This design was run with modified .lib files in place of the original ASAP7 PDK's. Gate delays, capacitances and power were changed (see the excerpt below), so these are not the results of the original ASAP7. The PDK's .lef, .gds and wire RC files are unchanged.

**src/rtl/fir_pkg.sv**
```systemverilog
// Shared types and constants for the folded FIR sequencer: widths, state enum,
// clog2 helper and the default 63-tap lowpass coefficient set.
package fir_pkg;

  localparam int DW_DEF = 16;
  localparam int AW_DEF = 32;
  localparam int N63    = 63;

  typedef logic signed [DW_DEF-1:0] coef_t;

  typedef enum logic [1:0] {IDLE, MAC, FLUSH, OUT} state_t;

  // Width needed to index v entries; never less than 1.
  function automatic int clog2(input int v);
    int r;
    r = 1;
    while ((1 << r) < v) r++;
    return r;
  endfunction

  // Triangular (Bartlett) lowpass, symmetric about tap 31; element 0 in the MSBs.
  function automatic logic [N63*DW_DEF-1:0] coef63_gen();
    logic [N63*DW_DEF-1:0] v;
    int d;
    v = '0;
    for (int i = 0; i < N63; i++) begin
      d = (i > 31) ? i - 31 : 31 - i;
      v[(N63-1-i)*DW_DEF +: DW_DEF] = coef_t'((32 - d) * 64);
    end
    return v;
  endfunction

  localparam logic [N63*DW_DEF-1:0] FIR_PKG_COEF63 = coef63_gen();

endpackage

```
**src/rtl/fir_mac_unit.sv**
```systemverilog
// Shared multiplier plus accumulator: registered AW-bit signed product, and an
// accumulator that adds the previous product and wraps modulo 2^AW.
module fir_mac_unit import fir_pkg::*; #(
  parameter int DW = DW_DEF,
  parameter int AW = AW_DEF
) (
  input  logic                 clk,
  input  logic                 rst,
  input  logic                 clr,
  input  logic                 mul_en,
  input  logic                 add_en,
  input  logic signed [DW-1:0] a,
  input  logic signed [DW-1:0] b,
  output logic signed [AW-1:0] acc
);

  logic signed [AW-1:0] prod, a_x, b_x;

  // Operands are sign-extended so the AW-bit product is exact modulo 2^AW.
  assign a_x = AW'(a);
  assign b_x = AW'(b);

  always_ff @(posedge clk) begin
    if (rst || clr) begin
      prod <= '0;
      acc  <= '0;
    end else begin
      if (mul_en) prod <= a_x * b_x;
      if (add_en) acc  <= acc + prod;
    end
  end

endmodule

```
**src/rtl/fir_mac_sequencer.sv**
```systemverilog
// Folded N-tap FIR: one shared MAC stepped over all taps per sample.
// Build with FIR_SEQ_COEF_WR_EN for run-time writable coefficients.
module fir_mac_sequencer import fir_pkg::*; #(
  parameter int              N    = 63,
  parameter int              DW   = DW_DEF,
  parameter int              AW   = AW_DEF,
  parameter logic [N*DW-1:0] COEF = FIR_PKG_COEF63,
  localparam int             PW   = clog2(N)
) (
  input  logic                 clk,
  input  logic                 rst,
  input  logic                 in_valid,
  output logic                 in_ready,
  input  logic signed [DW-1:0] x_in,
  output logic                 out_valid,
  input  logic                 out_ready,
  output logic signed [AW-1:0] y_out,
`ifdef FIR_SEQ_COEF_WR_EN
  input  logic                 coef_wr_en,
  input  logic [PW-1:0]        coef_wr_addr,
  input  logic signed [DW-1:0] coef_wr_data,
  output logic                 coef_wr_ready,
`endif
  output logic                 busy
);

  state_t               state, state_nx;
  logic [PW-1:0]        wr_ptr, rd_ptr, k;
  logic signed [DW-1:0] sbuf     [N];
  logic signed [DW-1:0] coef_arr [N];
  logic                 in_hs, out_hs, clr, mul_en, add_en;
  logic signed [AW-1:0] acc;

  assign in_hs  = in_valid & in_ready;
  assign out_hs = out_valid & out_ready;

`ifdef FIR_SEQ_COEF_WR_EN
  assign coef_wr_ready = in_ready;

  always_ff @(posedge clk) begin
    if (rst) begin
      for (int i = 0; i < N; i++) coef_arr[i] <= COEF[(N-1-i)*DW +: DW];
    end else if (coef_wr_en && coef_wr_ready && (int'(coef_wr_addr) < N)) begin
      coef_arr[coef_wr_addr] <= coef_wr_data;
    end
  end
`else
  for (genvar i = 0; i < N; i++) begin : g_coef
    assign coef_arr[i] = COEF[(N-1-i)*DW +: DW];
  end
`endif

  always_ff @(posedge clk) begin
    if (rst) state <= IDLE;
    else     state <= state_nx;
  end

  always_comb begin
    state_nx = state;
    clr      = 1'b0;
    mul_en   = 1'b0;
    add_en   = 1'b0;
    unique case (state)
      IDLE: if (in_hs) begin
        state_nx = MAC;
        clr      = 1'b1;
      end
      MAC: begin
        // Product from the previous tap lands one cycle late; tap 0 adds nothing.
        mul_en = 1'b1;
        add_en = (k != '0);
        if (k == PW'(N-1)) state_nx = FLUSH;
      end
      FLUSH: begin
        add_en   = 1'b1;
        state_nx = OUT;
      end
      OUT: if (out_hs) state_nx = IDLE;
    endcase
  end

  always_ff @(posedge clk) begin
    if (rst) begin
      for (int i = 0; i < N; i++) sbuf[i] <= '0;
      wr_ptr    <= '0;
      rd_ptr    <= '0;
      k         <= '0;
      out_valid <= 1'b0;
      y_out     <= '0;
      in_ready  <= 1'b0;
      busy      <= 1'b0;
    end else begin
      in_ready <= (state_nx == IDLE);
      busy     <= (state_nx == MAC) || (state_nx == FLUSH);
      unique case (state)
        IDLE: if (in_hs) begin
          sbuf[wr_ptr] <= x_in;
          rd_ptr       <= wr_ptr;
          k            <= '0;
        end
        MAC: begin
          rd_ptr <= (rd_ptr == '0) ? PW'(N-1) : rd_ptr - 1'b1;
          if (k != PW'(N-1)) k <= k + 1'b1;
        end
        FLUSH: wr_ptr <= (wr_ptr == PW'(N-1)) ? '0 : wr_ptr + 1'b1;
        OUT: begin
          // First OUT cycle captures the settled accumulator.
          if (!out_valid) begin
            out_valid <= 1'b1;
            y_out     <= acc;
          end else if (out_ready) begin
            out_valid <= 1'b0;
          end
        end
      endcase
    end
  end

  fir_mac_unit #(.DW(DW), .AW(AW)) u_mac (
    .clk    (clk),
    .rst    (rst),
    .clr    (clr),
    .mul_en (mul_en),
    .add_en (add_en),
    .a      (coef_arr[k]),
    .b      (sbuf[rd_ptr]),
    .acc    (acc)
  );

endmodule

```
**config.mk**
```make
export PLATFORM = asap7
export DESIGN_NAME = fir_mac_sequencer
export DESIGN_NICKNAME = d
export VERILOG_FILES = /design/src/rtl/fir_pkg.sv /design/src/rtl/fir_mac_unit.sv /design/src/rtl/fir_mac_sequencer.sv
export SDC_FILE = /design/constraint.sdc
export NUM_CORES = 2
export LEC_CHECK = 0
export BC_NLDM_LIB_FILES = /design/modified/asap7sc7p5t_AO_RVT_FF_nldm_211120.lib /design/modified/asap7sc7p5t_INVBUF_RVT_FF_nldm_220122.lib /design/modified/asap7sc7p5t_OA_RVT_FF_nldm_211120.lib /design/modified/asap7sc7p5t_SIMPLE_RVT_FF_nldm_211120.lib /design/modified/asap7sc7p5t_SEQ_RVT_FF_nldm_220123.lib
export BUFFER_PORTS_ARGS = -buffer_cell BUFx2_ASAP7_75t_R
export CAP_MARGIN = 25
export CELL_PAD_IN_SITES_DETAIL_PLACEMENT = 1
export CELL_PAD_IN_SITES_GLOBAL_PLACEMENT = 1
export CORE_ASPECT_RATIO = 0.75
export CORE_MARGIN = 2
export CORE_UTILIZATION = 46
export CORNER = BC
export DETAILED_ROUTE_END_ITERATION = 8
export GPL_TIMING_DRIVEN = 0
export PLACE_DENSITY = 0.87
export SLEW_MARGIN = 25
export SYNTH_ARGS = -nofsm -noshare
export SYNTH_HDL_FRONTEND = slang
export SYNTH_SLANG_ARGS = --single-unit
```
**constraint.sdc**
```tcl
# times in ps, capacitances in fF
create_clock -name clk -period 1036 [get_ports clk]
set_input_delay 155.4 -clock clk [delete_from_list [all_inputs] [get_ports clk]]
set_output_delay 155.4 -clock clk [all_outputs]
set_load 3 [all_outputs]
```
**asap7_excerpts/config.mk**
```make
# Some lines of asap7/config.mk
# A value set with ?= is a default, which the design's own settings replace.
export DONT_USE_CELLS          = *x1p*_ASAP7* *xp*_ASAP7*
export DONT_USE_CELLS          += SDF* ICG*
export IO_PLACER_H             ?= M4
export IO_PLACER_V             ?= M5
export PLACE_DENSITY ?= 0.60
export MIN_ROUTING_LAYER       ?= M2
export MIN_CLK_ROUTING_LAYER   ?= M4
export MAX_ROUTING_LAYER       ?= M7
```
**asap7_excerpts/tech.lef**
```lef
# Some lines of asap7/lef/asap7_tech_1x_201209.lef
LAYER M1
  TYPE ROUTING ;
  DIRECTION VERTICAL ;
  PITCH 0.036 ;
  WIDTH 0.018 ;
END M1
LAYER M2
  TYPE ROUTING ;
  DIRECTION HORIZONTAL ;
  WIDTH 0.018 ;
  PITCH 0.045 0.036 ;
END M2
LAYER M3
  TYPE ROUTING ;
  DIRECTION VERTICAL ;
  PITCH 0.036 ;
  WIDTH 0.018 ;
END M3
LAYER M4
  TYPE ROUTING ;
  DIRECTION HORIZONTAL ;
  PITCH 0.048 ;
  WIDTH 0.024 ;
END M4
LAYER M5
  TYPE ROUTING ;
  DIRECTION VERTICAL ;
  PITCH 0.048 ;
  WIDTH 0.024 ;
END M5
LAYER M6
  TYPE ROUTING ;
  DIRECTION HORIZONTAL ;
  PITCH 0.064 ;
  WIDTH 0.032 ;
END M6
LAYER M7
  TYPE ROUTING ;
  DIRECTION VERTICAL ;
  PITCH 0.064 ;
  WIDTH 0.032 ;
  TYPE ROUTING ;
  DIRECTION VERTICAL ;
END M7
# Some lines of asap7/lef/asap7sc7p5t_28_R_1x_220121a.lef
SITE asap7sc7p5t
  CLASS CORE ;
  SIZE 0.054 BY 0.270 ;
END asap7sc7p5t
```
**asap7_excerpts/setRC.tcl**
```tcl
# Some lines of asap7/setRC.tcl
# kohm/um and fF/um, for estimates until the routed wires are extracted.
set_layer_rc -layer M2 -resistance 4.62311E-02 -capacitance 1.84542E-01
set_layer_rc -layer M3 -resistance 3.63251E-02 -capacitance 1.53955E-01
set_layer_rc -layer M4 -resistance 2.03083E-02 -capacitance 1.89434E-01
set_layer_rc -layer M5 -resistance 1.93005E-02 -capacitance 1.71593E-01
set_layer_rc -layer M6 -resistance 1.18619E-02 -capacitance 1.76146E-01
set_layer_rc -layer M7 -resistance 1.25311E-02 -capacitance 1.47030E-01
set_wire_rc -signal -resistance 3.23151E-02 -capacitance 1.73323E-01
set_wire_rc -clock -resistance 5.13971E-02 -capacitance 1.44549E-01
```
**asap7_excerpts/modified/cells.lib**
```liberty
/* Modified .lib (not the original ASAP7 values) */
/* Excerpt of the modified library that the flow read. Cells: for some kinds of gate, the type with
   the most total area after synthesis. It also covers part of the worst setup path after layout.
   Some of that path's arcs have their delay table, with only the index points near the path's slews
   and loads. Where several tables fit an arc's edges, the slowest sets its delay; tables that set
   no delay on this path are left out. The other tables are samples, cut to their first index
   points. All files have the units and conditions of the first. Other cells, attributes and tables
   are omitted. */
/* /design/modified/asap7sc7p5t_AO_RVT_FF_nldm_211120.lib (modified) */
library (asap7sc7p5t_AO_RVT_FF_nldm_211120) {
  delay_model : table_lookup;
  capacitive_load_unit (1,ff);
  leakage_power_unit : "1pW";
  time_unit : "1ps";
  voltage_unit : "1V";
  nom_voltage : 0.77;
  lu_table_template (delay_template_7x7_x1) {
    variable_1 : input_net_transition;
    variable_2 : total_output_net_capacitance;
  }
  power_lut_template (power_template_7x7_x1) {
    variable_1 : input_transition_time;
    variable_2 : total_output_net_capacitance;
  }
  cell (AO21x1_ASAP7_75t_R) {
    area : 0.08748;
    leakage_power () {
      value : 114.821;
    }
    pin (Y) {
      direction : output;
      function : "(A1 * A2) + (B)";
      max_capacitance : 46.08;
      timing () {
        related_pin : "A1";
        timing_sense : positive_unate;
        timing_type : combinational;
        cell_rise (delay_template_7x7_x1) {
          index_1 ("5, 10");
          index_2 ("0.72, 1.44, 2.88");
          values ( \
            "16.3663, 19.3855, 24.7935", \
            "17.5317, 20.5558, 25.9565" \
          );
        }
      }
      internal_power () {
        related_pin : "B";
        when : "(!A1 * !A2)";
        rise_power (power_template_7x7_x1) {
          index_1 ("5, 10");
          index_2 ("0.72, 1.44, 2.88");
          values ( \
            "0.117089, 0.122598, 0.127375", \
            "0.111467, 0.116, 0.120944" \
          );
        }
      }
    }
    pin (A1) {
      direction : input;
      capacitance : 0.508407;
    }
    pin (A2) {
      direction : input;
      capacitance : 0.520022;
    }
    pin (B) {
      direction : input;
      capacitance : 0.52026;
    }
  }
}
/* /design/modified/asap7sc7p5t_INVBUF_RVT_FF_nldm_220122.lib (modified) */
library (asap7sc7p5t_INVBUF_RVT_FF_nldm_211120) {
  lu_table_template (delay_template_7x7_x1) {
    variable_1 : input_net_transition;
    variable_2 : total_output_net_capacitance;
  }
  cell (BUFx2_ASAP7_75t_R) {
    area : 0.0729;
    leakage_power () {
      value : 77.411;
    }
    pin (Y) {
      direction : output;
      function : "A";
      max_capacitance : 92.16;
    }
    pin (A) {
      direction : input;
      capacitance : 0.403929;
    }
  }
  cell (BUFx4f_ASAP7_75t_R) {
    area : 0.11664;
    pin (Y) {
      direction : output;
      function : "A";
      max_capacitance : 184.32;
      timing () {
        related_pin : "A";
        timing_sense : positive_unate;
        timing_type : combinational;
        cell_fall (delay_template_7x7_x1) {
          index_1 ("20, 40, 80");
          index_2 ("5.76, 11.52, 23.04, 46.08");
          values ( \
            "32.1345, 38.3001, 49.6014, 71.7625", \
            "39.8118, 46.1618, 57.7013, 79.8143", \
            "50.5183, 57.1657, 68.7922, 90.9807" \
          );
        }
      }
    }
    pin (A) {
      direction : input;
      capacitance : 0.762965;
    }
  }
  cell (INVx1_ASAP7_75t_R) {
    area : 0.04374;
    leakage_power () {
      value : 23.8098;
    }
    pin (Y) {
      direction : output;
      function : "!A";
      max_capacitance : 46.08;
    }
    pin (A) {
      direction : input;
      capacitance : 0.574321;
    }
  }
  cell (INVx4_ASAP7_75t_R) {
    area : 0.08748;
    pin (Y) {
      direction : output;
      function : "!A";
      max_capacitance : 184.32;
      timing () {
        related_pin : "A";
        timing_sense : negative_unate;
        timing_type : combinational;
        cell_fall (delay_template_7x7_x1) {
          index_1 ("40, 80");
          index_2 ("11.52, 23.04, 46.08");
          values ( \
            "24.4321, 35.9221, 54.1939", \
            "31.3, 46.8026, 70.0385" \
          );
        }
      }
    }
    pin (A) {
      direction : input;
      capacitance : 2.17837;
    }
  }
}
/* /design/modified/asap7sc7p5t_OA_RVT_FF_nldm_211120.lib (modified) */
library (asap7sc7p5t_OA_RVT_FF_nldm_211120) {
  lu_table_template (delay_template_7x7_x1) {
    variable_1 : input_net_transition;
    variable_2 : total_output_net_capacitance;
  }
  power_lut_template (power_template_7x7_x1) {
    variable_1 : input_transition_time;
    variable_2 : total_output_net_capacitance;
  }
  cell (OA21x2_ASAP7_75t_R) {
    area : 0.10206;
    pin (Y) {
      direction : output;
      function : "(A1 * B) + (A2 * B)";
      max_capacitance : 92.16;
      timing () {
        related_pin : "B";
        timing_sense : positive_unate;
        timing_type : combinational;
        when : "(A1 * !A2)";
        cell_fall (delay_template_7x7_x1) {
          index_1 ("5, 10, 20, 40");
          index_2 ("2.88, 5.76");
          values ( \
            "21.5071, 26.9813", \
            "23.9395, 29.425", \
            "28.5317, 34.0524", \
            "35.3054, 40.9907" \
          );
        }
      }
    }
    pin (A1) {
      direction : input;
      capacitance : 0.587439;
    }
    pin (A2) {
      direction : input;
      capacitance : 0.616065;
    }
    pin (B) {
      direction : input;
      capacitance : 0.604505;
    }
  }
  cell (OAI21x1_ASAP7_75t_R) {
    area : 0.11664;
    leakage_power () {
      value : 80.5856;
    }
    pin (Y) {
      direction : output;
      function : "(!A1 * !A2) + (!B)";
      max_capacitance : 46.08;
      internal_power () {
        related_pin : "B";
        when : "(!A1 * A2)";
        rise_power (power_template_7x7_x1) {
          index_1 ("5, 10");
          index_2 ("0.72, 1.44");
          values ( \
            "0.416948, 0.42501", \
            "0.407289, 0.412154" \
          );
        }
      }
    }
    pin (A1) {
      direction : input;
      capacitance : 1.17725;
    }
    pin (A2) {
      direction : input;
      capacitance : 1.02497;
    }
    pin (B) {
      direction : input;
      capacitance : 1.30995;
    }
  }
}
/* /design/modified/asap7sc7p5t_SIMPLE_RVT_FF_nldm_211120.lib (modified) */
library (asap7sc7p5t_SIMPLE_RVT_FF_nldm_250407) {
  lu_table_template (delay_template_7x7) {
    variable_1 : input_net_transition;
    variable_2 : total_output_net_capacitance;
  }
  cell (AND2x2_ASAP7_75t_R) {
    area : 0.08748;
    cell_leakage_power : 72.1977;
    leakage_power () {
      value : 72.1977;
    }
    pin (Y) {
      direction : output;
      function : "(A * B)";
      max_capacitance : 92.16;
    }
    pin (A) {
      direction : input;
      capacitance : 0.395869;
    }
    pin (B) {
      direction : input;
      capacitance : 0.403908;
    }
  }
  cell (AND3x1_ASAP7_75t_R) {
    area : 0.08748;
    pin (Y) {
      direction : output;
      function : "(A * B * C)";
      max_capacitance : 46.08;
      timing () {
        related_pin : "B";
        timing_sense : positive_unate;
        timing_type : combinational;
        cell_fall (delay_template_7x7) {
          index_1 ("10, 20");
          index_2 ("0.72, 1.44, 2.88");
          values ( \
            "16.2431, 18.7492, 23.315", \
            "19.7133, 22.2819, 26.9029" \
          );
        }
      }
    }
    pin (A) {
      direction : input;
      capacitance : 0.457325;
    }
    pin (B) {
      direction : input;
      capacitance : 0.428713;
    }
    pin (C) {
      direction : input;
      capacitance : 0.451792;
    }
  }
  cell (FAx1_ASAP7_75t_R) {
    area : 0.20412;
    cell_leakage_power : 103.255;
    leakage_power () {
      value : 103.255;
    }
    pin (CON) {
      direction : output;
      function : "(!A * !B) + (!A * !CI) + (!B * !CI)";
      max_capacitance : 46.08;
    }
    pin (SN) {
      direction : output;
      function : "(A * B * !CI) + (A * !B * CI) + (!A * B * CI) + (!A * !B * !CI)";
      max_capacitance : 46.08;
    }
    pin (A) {
      direction : input;
      capacitance : 2.00241;
    }
    pin (B) {
      direction : input;
      capacitance : 2.19714;
    }
    pin (CI) {
      direction : input;
      capacitance : 1.61826;
    }
  }
  cell (MAJx2_ASAP7_75t_R) {
    area : 0.13122;
    pin (Y) {
      direction : output;
      function : "(A * B) + (A * C) + (B * C)";
      max_capacitance : 92.16;
      timing () {
        related_pin : "C";
        timing_sense : positive_unate;
        timing_type : combinational;
        when : "(!A * B)";
        cell_fall (delay_template_7x7) {
          index_1 ("10, 20, 40");
          index_2 ("1.44, 2.88, 5.76");
          values ( \
            "24.3743, 27.3493, 32.2656", \
            "27.2319, 30.2006, 35.1195", \
            "31.8417, 34.8895, 39.897" \
          );
        }
      }
    }
    pin (A) {
      direction : input;
      capacitance : 0.646887;
    }
    pin (B) {
      direction : input;
      capacitance : 1.22569;
    }
    pin (C) {
      direction : input;
      capacitance : 1.05552;
    }
  }
  cell (NAND2x1_ASAP7_75t_R) {
    area : 0.08748;
    cell_leakage_power : 97.8506;
    leakage_power () {
      value : 97.8506;
    }
    pin (Y) {
      direction : output;
      function : "(!A) + (!B)";
      max_capacitance : 46.08;
      timing () {
        related_pin : "B";
        timing_sense : negative_unate;
        timing_type : combinational;
        cell_rise (delay_template_7x7) {
          index_1 ("5, 10");
          index_2 ("0.72, 1.44, 2.88");
          values ( \
            "10.2166, 13.6318, 20.1346", \
            "12.7983, 16.2629, 22.7799" \
          );
        }
      }
    }
    pin (A) {
      direction : input;
      capacitance : 0.992662;
    }
    pin (B) {
      direction : input;
      capacitance : 0.994106;
    }
  }
  cell (NOR2x1_ASAP7_75t_R) {
    area : 0.08748;
    cell_leakage_power : 60.5522;
    leakage_power () {
      value : 60.5522;
    }
    pin (Y) {
      direction : output;
      function : "(!A * !B)";
      max_capacitance : 46.08;
      timing () {
        related_pin : "B";
        timing_sense : negative_unate;
        timing_type : combinational;
        cell_rise (delay_template_7x7) {
          index_1 ("20, 40, 80");
          index_2 ("1.44, 2.88");
          values ( \
            "19.4011, 26.6805", \
            "24.6225, 34.1275", \
            "31.5068, 44.0548" \
          );
        }
      }
    }
    pin (A) {
      direction : input;
      capacitance : 0.871552;
    }
    pin (B) {
      direction : input;
      capacitance : 0.883352;
    }
  }
  cell (OR3x1_ASAP7_75t_R) {
    area : 0.08748;
    cell_leakage_power : 70.6225;
    leakage_power () {
      value : 70.6225;
    }
    pin (Y) {
      direction : output;
      function : "(A) + (B) + (C)";
      max_capacitance : 46.08;
    }
    pin (A) {
      direction : input;
      capacitance : 0.555641;
    }
    pin (B) {
      direction : input;
      capacitance : 0.521209;
    }
    pin (C) {
      direction : input;
      capacitance : 0.549328;
    }
  }
  cell (OR4x1_ASAP7_75t_R) {
    area : 0.10206;
    pin (Y) {
      direction : output;
      function : "(A) + (B) + (C) + (D)";
      max_capacitance : 46.08;
      timing () {
        related_pin : "D";
        timing_sense : positive_unate;
        timing_type : combinational;
        cell_fall (delay_template_7x7) {
          index_1 ("20, 40");
          index_2 ("0.72, 1.44");
          values ( \
            "39.4456, 43.5402", \
            "42.8204, 47.0019" \
          );
        }
      }
    }
    pin (A) {
      direction : input;
      capacitance : 0.558391;
    }
    pin (B) {
      direction : input;
      capacitance : 0.521598;
    }
    pin (C) {
      direction : input;
      capacitance : 0.520484;
    }
    pin (D) {
      direction : input;
      capacitance : 0.535877;
    }
  }
  cell (TIELOx1_ASAP7_75t_R) {
    area : 0.04374;
    cell_leakage_power : 1.10459;
    leakage_power () {
      value : 1.10459;
    }
    pin (L) {
      direction : output;
      function : "0";
    }
  }
  cell (XNOR2x2_ASAP7_75t_R) {
    area : 0.16038;
    cell_leakage_power : 120.405;
    leakage_power () {
      value : 120.405;
    }
    pin (Y) {
      direction : output;
      function : "(A * B) + (!A * !B)";
      max_capacitance : 92.16;
      timing () {
        related_pin : "B";
        timing_sense : negative_unate;
        timing_type : combinational;
        when : "!A";
        cell_fall (delay_template_7x7) {
          index_1 ("5, 10, 20, 40");
          index_2 ("1.44, 2.88, 5.76, 11.52");
          values ( \
            "24.3144, 26.8832, 31.0916, 38.4124", \
            "25.5025, 28.0662, 32.2741, 39.5902", \
            "27.3937, 29.9587, 34.1761, 41.5014", \
            "30.0102, 32.5516, 36.7328, 44.0517" \
          );
        }
      }
    }
    pin (A) {
      direction : input;
      capacitance : 0.822502;
    }
    pin (B) {
      direction : input;
      capacitance : 0.770898;
    }
  }
}
/* /design/modified/asap7sc7p5t_SEQ_RVT_FF_nldm_220123.lib (modified) */
library (asap7sc7p5t_SEQ_RVT_FF_nldm_220123) {
  lu_table_template (delay_template_7x7) {
    variable_1 : input_net_transition;
    variable_2 : total_output_net_capacitance;
  }
  power_lut_template (passive_power_template_7x1) {
    variable_1 : input_transition_time;
  }
  cell (DFFHQNx1_ASAP7_75t_R) {
    area : 0.2916;
    leakage_power () {
      value : 153.712;
    }
    pin (QN) {
      direction : output;
      function : "IQN";
      max_capacitance : 46.08;
    }
    pin (CLK) {
      direction : input;
      capacitance : 0.464589;
      internal_power () {
        when : "(!D * !QN)";
        fall_power (passive_power_template_7x1) {
          index_1 ("5, 10, 20");
          values ( \
            "0.562052, 0.557515, 0.553478" \
          );
        }
      }
    }
    pin (D) {
      direction : input;
      capacitance : 0.553001;
    }
    ff (IQN,IQNN) {
      clocked_on : "CLK";
      next_state : "!D";
    }
  }
  cell (DFFHQNx2_ASAP7_75t_R) {
    area : 0.30618;
    pin (QN) {
      direction : output;
      function : "IQN";
      max_capacitance : 92.16;
      timing () {
        related_pin : "CLK";
        timing_sense : non_unate;
        timing_type : rising_edge;
        cell_rise (delay_template_7x7) {
          index_1 ("10, 20");
          index_2 ("5.76, 11.52");
          values ( \
            "59.6183, 71.2183", \
            "62.6164, 74.2037" \
          );
        }
      }
    }
    pin (CLK) {
      direction : input;
      capacitance : 0.464544;
    }
    pin (D) {
      direction : input;
      capacitance : 0.553182;
    }
    ff (IQN,IQNN) {
      clocked_on : "CLK";
      next_state : "!D";
    }
  }
}
```
Results with the modified .lib:
Word level (Yosys, flattened, before mapping)
Memory sizes are Yosys's and may differ from the RTL's. A register that Yosys moved wholly into a read port is not among the register bits. Index checks and enable logic that the tools add are counted.

Bits in registers: 119. Memory bits (writable): 1008. Bits in read-only memories: 1024. Input bits: 20. Output and inout bits: 35. Word-level logic and storage cells: 71. Memories: 2.

$add $sub $neg: 4. Multiply operators: 1. $lt $le $gt $ge: 1. Eq/ne operators: 10. Mux-type cells: 28. Bitwise logic cells: 4. Reductions and logical operators: 11.

Memories: (no name shown) (depth 64, bits a word 16, rd ports 1, clocked after Yosys merged registers in 0, write ports 0, RTL line fir_mac_sequencer.sv:125) `.a (coef_arr[k]),`; sbuf (depth 63, bits a word 16, rd ports 1, clocked after Yosys merged registers in 1, write ports 63, RTL line fir_mac_sequencer.sv:29) `logic signed [DW-1:0] sbuf [N];`.

Operator list (count): 2-to-1 mux 16 bit (3); 2-to-1 mux 6 bit (8); adder 32 bit (1); multiplier 16 x 16 -> 32 bit (1); case mux 6 bit (2 select lines) (2); OR reduction 16 bit (1); adder 6 x 1 -> 6 bit (second input constant) (2); equality test 6 bit (second input constant) (2); 2-to-1 mux 1 bit (10); case mux 2 bit (4 select lines) (1); >= comparator 7 bit (second input constant) (1); inverter 6 -> 7 bit (1); equality test 2 bit (second input constant) (3); logical NOT 6 bit (1); 2-to-1 mux 2 bit (3); inequality test 6 bit (second input constant) (1); nonzero test 6 bit (1); subtractor 6 x 1 -> 6 bit (second input constant) (1); equality test 2 x 1 -> 1 bit (second input constant) (2); logical NOT 2 bit (2); inequality test 2 bit (second input constant) (2); AND reduction 2 bit (2); AND reduction 3 bit (1); bitwise AND 1 bit (2); other kinds (4) (5).

Logic depth before layout (Yosys ltp)
Depth after elaboration: 7. Gate-level depth with buffers: 38. Mapped depth without buffers: 33.

By module
A second synthesis with hierarchy kept.

Cell total of the unflattened synthesis: 7715. Area, all modules: 984.996 µm².

Modules (own cells, without submodules): fir_mac_sequencer (instances 1, cells an instance 5784, area each 771.792 µm², seq. area each 316.386 µm²); fir_mac_unit (instances 1, cells an instance 1931, area each 213.203 µm², seq. area each 18.662 µm²).

Worst setup path after synthesis
OpenSTA, ideal clock, no wires.

Path type: register to register. Start: register with a tool-made name. End: register u_mac.prod[25]. Setup time: 13.6 ps. Arrival time: 1141.7 ps. Data required time: 1022.4 ps. Setup slack: -119.3 ps. Cell stages (with the launch flop): 35. Path buffers: 10. Clock period less this slack: 1155.3 ps. Cell sequence: DFFHQNx1 -> BUFx6f -> BUFx3 -> BUFx3 -> BUFx4f -> BUFx2 -> BUFx2 -> BUFx2 -> BUFx2 -> BUFx2 -> BUFx2 -> AND2x2 -> AO21x1 -> OAI21x1 -> OA211x2 -> OR3x1 -> AND3x1 -> NOR2x1 -> OR2x2 -> FAx1 -> FAx1 -> INVx1 -> FAx1 -> INVx1 -> FAx1 -> NOR2x1 -> INVx1 -> MAJx2 -> NAND2x1 -> OA211x2 -> XNOR2x2 -> OA21x2 -> OA21x2 -> OR4x1 -> OA211x2.

RTL lines: to (signal assigned) (RTL line fir_mac_unit.sv:28) `if (mul_en) prod <= a_x * b_x;`; to (decl) (RTL line fir_mac_unit.sv:17) `logic signed [AW-1:0] prod, a_x, b_x;`.

The excerpt's cells in the synthesized netlist
Instances and area: DFFHQNx1 (count 1128, area of all instances 328.925 µm²); AO21x1 (count 879, area of all instances 76.895 µm²); OAI21x1 (count 594, area of all instances 69.284 µm²); OA21x2 (count 568, area of all instances 57.970 µm²); OR3x1 (count 649, area of all instances 56.775 µm²); BUFx2 (count 630, area of all instances 45.927 µm²); INVx1 (count 844, area of all instances 36.917 µm²); NAND2x1 (count 345, area of all instances 30.181 µm²); AND2x2 (count 326, area of all instances 28.518 µm²); XNOR2x2 (count 83, area of all instances 13.312 µm²); FAx1 (count 47, area of all instances 9.594 µm²); AND3x1 (count 100, area of all instances 8.748 µm²); MAJx2 (count 47, area of all instances 6.167 µm²); NOR2x1 (count 56, area of all instances 4.899 µm²); OR4x1 (count 33, area of all instances 3.368 µm²); BUFx4f (count 13, area of all instances 1.516 µm²); INVx4 (count 1, area of all instances 0.087 µm²); TIELOx1 (count 1, area of all instances 0.044 µm²); other types (33) (count 797, area of all instances 95.120 µm²); total (count 7141, area of all instances 874.246 µm²).

Slew, load and delay along the final worst setup path
Loads are pin plus wire capacitance. Wire resistance can move a delay away from a plain table lookup.

Path type: register to register. Launch clock arrival: 122.4 ps.

Arcs: DFFHQNx2 (timing arc CLK to QN, transitions rise to rise, wire delay to the input 0.0 ps, slew at the input 19.0 ps, load 9.00 fF, cell delay 67.6 ps, arrival at the output 190.0 ps); INVx4 (timing arc A to Y, transitions rise to fall, wire delay to the input 2.1 ps, slew at the input 48.7 ps, load 21.57 fF, cell delay 33.2 ps, arrival at the output 225.4 ps); BUFx12f (timing arc A to Y, transitions fall to fall, wire delay to the input 3.6 ps, slew at the input 58.0 ps, load 19.81 fF, cell delay 44.7 ps, arrival at the output 273.7 ps); BUFx4f (timing arc A to Y, transitions fall to fall, wire delay to the input 1.7 ps, slew at the input 26.8 ps, load 18.62 fF, cell delay 44.6 ps, arrival at the output 320.0 ps); BUFx4f (timing arc A to Y, transitions fall to fall, wire delay to the input 1.2 ps, slew at the input 49.1 ps, load 18.94 fF, cell delay 52.3 ps, arrival at the output 373.5 ps); BUFx4f (timing arc A to Y, transitions fall to fall, wire delay to the input 0.8 ps, slew at the input 51.2 ps, load 24.07 fF, cell delay 53.0 ps, arrival at the output 427.3 ps); BUFx6f (timing arc A to Y, transitions fall to fall, wire delay to the input 18.5 ps, slew at the input 83.4 ps, load 13.24 fF, cell delay 51.6 ps, arrival at the output 497.5 ps); BUFx4f (timing arc A to Y, transitions fall to fall, wire delay to the input 4.6 ps, slew at the input 33.0 ps, load 18.63 fF, cell delay 48.2 ps, arrival at the output 550.3 ps); OA211x2 (timing arc C to Y, transitions fall to fall, wire delay to the input 1.1 ps, slew at the input 48.6 ps, load 0.70 fF, cell delay 58.9 ps, arrival at the output 610.3 ps); OA211x2 (timing arc A1 to Y, transitions fall to fall, wire delay to the input 0.1 ps, slew at the input 14.5 ps, load 3.52 fF, cell delay 40.9 ps, arrival at the output 651.2 ps); OR3x1 (timing arc C to Y, transitions fall to fall, wire delay to the input 1.4 ps, slew at the input 26.8 ps, load 1.19 fF, cell delay 35.3 ps, arrival at the output 687.9 ps); AND3x1 (timing arc B to Y, transitions fall to fall, wire delay to the input 0.2 ps, slew at the input 16.9 ps, load 1.94 fF, cell delay 22.7 ps, arrival at the output 710.8 ps); [... 7 more ...]; INVx1 (timing arc A to Y, transitions fall to rise, wire delay to the input 0.1 ps, slew at the input 25.0 ps, load 2.07 fF, cell delay 19.3 ps, arrival at the output 947.2 ps); FAx1 (timing arc A to SN, transitions rise to fall, wire delay to the input 0.1 ps, slew at the input 24.6 ps, load 1.55 fF, cell delay 49.2 ps, arrival at the output 996.5 ps); NOR2x1 (timing arc B to Y, transitions fall to rise, wire delay to the input 0.1 ps, slew at the input 40.8 ps, load 1.69 fF, cell delay 26.4 ps, arrival at the output 1023.0 ps); INVx2 (timing arc A to Y, transitions rise to fall, wire delay to the input 0.1 ps, slew at the input 34.2 ps, load 2.84 fF, cell delay 15.4 ps, arrival at the output 1038.5 ps); MAJx2 (timing arc C to Y, transitions fall to fall, wire delay to the input 0.2 ps, slew at the input 19.4 ps, load 1.18 fF, cell delay 26.5 ps, arrival at the output 1065.2 ps); NAND2x1 (timing arc B to Y, transitions fall to rise, wire delay to the input 0.1 ps, slew at the input 9.7 ps, load 0.52 fF, cell delay 11.7 ps, arrival at the output 1076.9 ps); OA211x2 (timing arc B to Y, transitions rise to rise, wire delay to the input 0.0 ps, slew at the input 22.9 ps, load 0.99 fF, cell delay 33.4 ps, arrival at the output 1110.3 ps); XNOR2x2 (timing arc B to Y, transitions rise to fall, wire delay to the input 0.1 ps, slew at the input 13.0 ps, load 4.98 fF, cell delay 31.4 ps, arrival at the output 1141.9 ps); OA21x2 (timing arc A1 to Y, transitions fall to fall, wire delay to the input 0.3 ps, slew at the input 18.1 ps, load 2.31 fF, cell delay 31.3 ps, arrival at the output 1173.5 ps); OA21x2 (timing arc B to Y, transitions fall to fall, wire delay to the input 0.1 ps, slew at the input 16.3 ps, load 4.60 fF, cell delay 29.8 ps, arrival at the output 1203.4 ps); OR4x1 (timing arc D to Y, transitions fall to fall, wire delay to the input 0.8 ps, slew at the input 25.0 ps, load 0.50 fF, cell delay 39.0 ps, arrival at the output 1243.2 ps); OA211x2 (timing arc B to Y, transitions fall to fall, wire delay to the input 0.0 ps, slew at the input 13.2 ps, load 0.71 fF, cell delay 39.2 ps, arrival at the output 1282.5 ps).

Arrival time: 1282.5 ps. Data required time: 1152.5 ps. Setup slack: -130.0 ps.

Results with the modified .lib:
==> results.txt <==
The run finished, with violations left. The final reports fail on setup timing. The clock tree skew after final layout is 14.2 ps, and the wire length on M2 is 10.7 mm. Once the floorplan was initialized, standard cells occupied 46.3% of the core.

After filler insertion, the fill cell instance count of the layout stands at 12400. The worst hold path startpoint was u_mac.prod[19]$_SDFFE_PP0P_. For the count of placed standard cells including taps, the log shows 7596. Critical path start-end classification: reg2reg. The final weighted congestion in routability-driven placement was 0.793. During I/O placement, the number of pins put on the boundary was 55. Clock-pin slew was measured on the worst setup and hold paths at 20 ps. The library cell used most frequently in the layout, excluding fill and tap cells, is DFFHQNx1_ASAP7_75t_R. In the synthesized netlist the dominant register cell turns out to be DFFHQNx1_ASAP7_75t_R.

The maximum ir drop on the vdd rail is 2.06 mV. Setup repair after global routing could not meet its margin everywhere. Relative to the synthesized area, the layout overhead comes to 9.24%. The detail-routed via count per cell was 9.95; the actual slew at the worst max-slew pin was 206 ps.

For the count of yosys warnings during synthesis, the log shows 1. Along the worst path, the maximum fanout reaches 10. The count of cells in the finished layout, fillers not included, comes to 7844.

The first-pass detailed-route iteration total is 6. Depth of the worst hold-timing path: 2. After synthesis, the largest area contributor takes up 37.6% of total cell area.

Detailed routing inserted a total of 78000 vias. The power per unit of standard cell area is 4270 nW/um^2, and the mean area per synthesized cell is 0.122 um^2. The worst relative slew slack was 35.6%; the final period demand of the worst path was 1166 ps. The tools report the number of buffers between clock root and the deepest sink as 3.

The routed design uses 15.5 mm of M3 wire. The critical path's slowest cell is DFFHQNx2_ASAP7_75t_R. The fraction of layout instances using a drive strength above 1 is 35.4%, and the number of maximum-capacitance violations is 0.

Dividing the detail-routed wire length by the instance count gives 5.04 um. The first global-routing pass estimated 50.9 mm of wire. Site row count: 139.

The tools report the element type at the critical path end as a flip-flop. The path class of the tightest hold or removal check is reg2reg. The tools report the violation count after the first detailed-route iteration as 2696. TritonCTS built the clock tree. In the post-synthesis netlist, the biggest area contributors are DFFHQNx1_ASAP7_75t_R 38%, AO21x1_ASAP7_75t_R 8.8%, OAI21x1_ASAP7_75t_R 7.9%.

In this run the register-to-register setup slack is -130 ps. The root buffer cell chosen for the clock tree is BUFx16f_ASAP7_75t_R. After clock tree synthesis, the flow added hold-fix buffers numbering 0.

The post-synth design cell area is 874 um^2, and the number of register bits inferred by synthesis is 1128. The adder-cell share of the synthesized area is 1.80%, and the die span in y is 41.8 um. After detailed routing, the number of remaining DRC violations is 0. Summed over all nets, the half-perimeter wirelength after detailed placement is 27.9 mm.

The highest layer touched by signal routing is M7. The number of pins with negative max-slew slack in the final report came out at 0. The element type at the critical path start was a flip-flop. The highest clock rate is 0.858 GHz, and the length in cells of the worst reg-to-reg path is 29. Input and output buffers added on the ports amount to 31.

The total area inside the core boundary comes to 1890 um^2. The logs give 0 for the count of final hold-check violations and 7141 for the cell count after synthesis. The number of clock buffers added by TritonCTS is 71. Of all flip-flops after synthesis, the portion carrying an async set or reset was 0%. Setup violations remaining at the end of the flow were counted as 11. Entering global routing, the biggest net connects 23 pins. Summed over all layers, the routed wires come to 39.5 mm. The top cell types in the final layout, fill and taps aside, are 1127 x DFFHQNx1_ASAP7_75t_R, 873 x AO21x1_ASAP7_75t_R, 840 x INVx1_ASAP7_75t_R. The post-synthesis sequential area ratio came out at 37.6%.

The repair_antennas step left the layout with diodes totalling 0. Largest family of logic cells by synthesized area: compound AO/OA/AOI/OAI gates. The worst stage delay on the critical path was 68 ps. Summed over all cells, the static leakage comes to 717 nW.

In this run the remaining antenna-violating nets after routing total 0. Summed over all failing endpoints, the final setup total negative slack is -1028 ps. The synthesized netlist devotes 30.6% of its cell area to compound gates. The H-tree generated during clock tree synthesis spans 3 levels.

The placed instances occupy a cell area of 892 um^2. For hold timing, the worst endpoint is u_mac.prod[19]$_SDFFE_PP0P_. The run gives 1153 ps as the endpoint required time on the critical path.

The XOR/XNOR share of the synthesized area came out at 2.11%. Summed over all instances, the cell type with the most area after synthesis is DFFHQNx1_ASAP7_75t_R. The run gives 64100 as the via count of the first global-routing pass. The worst reg2reg path endpoint was u_mac.prod[25]$_SDFFE_PP0P_. The total overflow left after global routing is 0. At the later pin of the worst-skew pair, clock insertion delay measures 128 ps. The sink count of the clock tree is 1128. Global routing consumed, over all layers together, 19.8% of the routing resources. Summing the areas of all and, or, nand and nor instances in the mapped netlist gives 17.1% of the synthesized area.

The floorplan step defined a die boundary enclosing 2270 um^2. The worst path uses 113% of the clock period. After the last flow step, the layout net total stands at 7441.

The post-route worst setup slack is -130 ps, and the die width is 54.3 um. The wire length on M4 is 9.77 mm. The number of distinct standard cells referenced by the synthesized netlist was 51. Data arrives at the worst endpoint at 1283 ps. After routing the design area is 955 um^2.
flip-flops by register name (all words and copies together), names as in the netlist, named ones only:
signal      flops
sbuf         1024
u_mac.acc      26
y_out          26
u_mac.prod     23
k               6
rd_ptr          6
wr_ptr          6
state           2
busy            1
in_ready        1
out_valid       1
metal layers:
metal  vias up  global-route usage (%)
M7           -                       0
M6          22                    1.81
M3        9668                    33.1
M2       41500                    38.8
M4        1997                    18.8
M1       24300                       -
M5         506                    7.17
synth_stat cells, drive strengths merged (56+ instances only):
| master | count |
|---|---|
| OR2 | 148 |
| OA211 | 337 |
| DFFHQN | 1128 |
| AND2 | 326 |
| XNOR2 | 84 |
| OA21 | 568 |
| OAI21 | 594 |
| NOR2 | 56 |
| BUF | 726 |
| OR3 | 650 |
| INV | 849 |
| AO21 | 879 |
| NAND2 | 345 |
| AND3 | 100 |
logic make-up (layout without fill, tap and decap cells):
| logic type | after synthesis | in the layout |
|---|---|---|
| XOR/XNOR | 115 | 115 |
| flip-flops | 1128 | 1128 |
| buffers and inverters | 1575 | 1854 |
| AND/OR/NAND/NOR | 1689 | 1689 |
| AO/OA/AOI/OAI | 2539 | 2539 |
| other | 1 | 6 |
| adder cells (fa/ha/maj) | 94 | 94 |
layout make-up:
type                    count  area (um^2)  share of cell area [%]
multi-input cells        4437          452                    47.3
plain buffers             723         69.6                    7.29
clock buffers             105         37.3                    3.91
tie cells                   6        0.262                  0.0275
clock inverters            19         2.46                   0.258
well taps                 419         12.2                    1.28
flip-flops and latches   1128          329                    34.4
inverters                 849         37.4                    3.91
repair buffers            158         14.7                    1.54
worst max path at each step:
stage / end / from / cells past startpoint / slack [ps]
2_1_floorplan: u_mac.prod[25]$_SDFFE_PP0P_ / flip-flop / 34 / -13
3_3_place_gp: u_mac.prod[25]$_SDFFE_PP0P_ / flip-flop / 30 / -314
4_1_cts: u_mac.prod[25]$_SDFFE_PP0P_ / flip-flop / 36 / -99
3_5_place_dp: u_mac.prod[25]$_SDFFE_PP0P_ / flip-flop / 30 / -326
6_report: u_mac.prod[25]$_SDFFE_PP0P_ / flip-flop / 29 / -130
5_1_grt: u_mac.prod[29]$_SDFFE_PP0P_ / flip-flop / 36 / -140
worst max-delay path, delay by kind of cell (launching register included):
| kind | cells | cell delay, ps |
|---|---|---|
| AOI/OAI and AO/OA | 6 | 234 |
| xor gates and xnor gates | 1 | 31 |
| adders and majority gates | 5 | 206 |
| buffers and inverters | 10 | 381 |
| DFF | 1 | 68 |
| and+or+nand+nor | 7 | 199 |
stage by stage:
step | power, mW | hold slack, ps | worst slack [ps] | utilization [%]
floorplan | 1.99 | 53.6 | -13.4 | -
global placement | 2.21 | 55.4 | -314 | 47.3
detailed placement | 2.22 | 55.8 | -326 | 47.3
CTS | 3.98 | 57.0 | -98.6 | 50.4
global route | 4.09 | 60.3 | -140 | 50.6
finish | 4.08 | 57.5 | -130 | 50.6
where the power goes:
group	switching [mW]	total (mW)	internal, mW
clock	0.593	1.78	1.19
combinational	0.583	1.03	0.447
sequential	0.00580	1.27	1.26
total	1.18	4.08	2.90
what timing repair did:
item | in CTS | in global routing
cloned | 2 | 1
endpoints found under the hold margin | 0 | 0
endpoints found under the setup margin | 14 | 11
setup buffers | 87 | 38
pin swaps | 54 | 47
gates resized for setup | 256 | 17
Power figures use the tool's default switching activity.
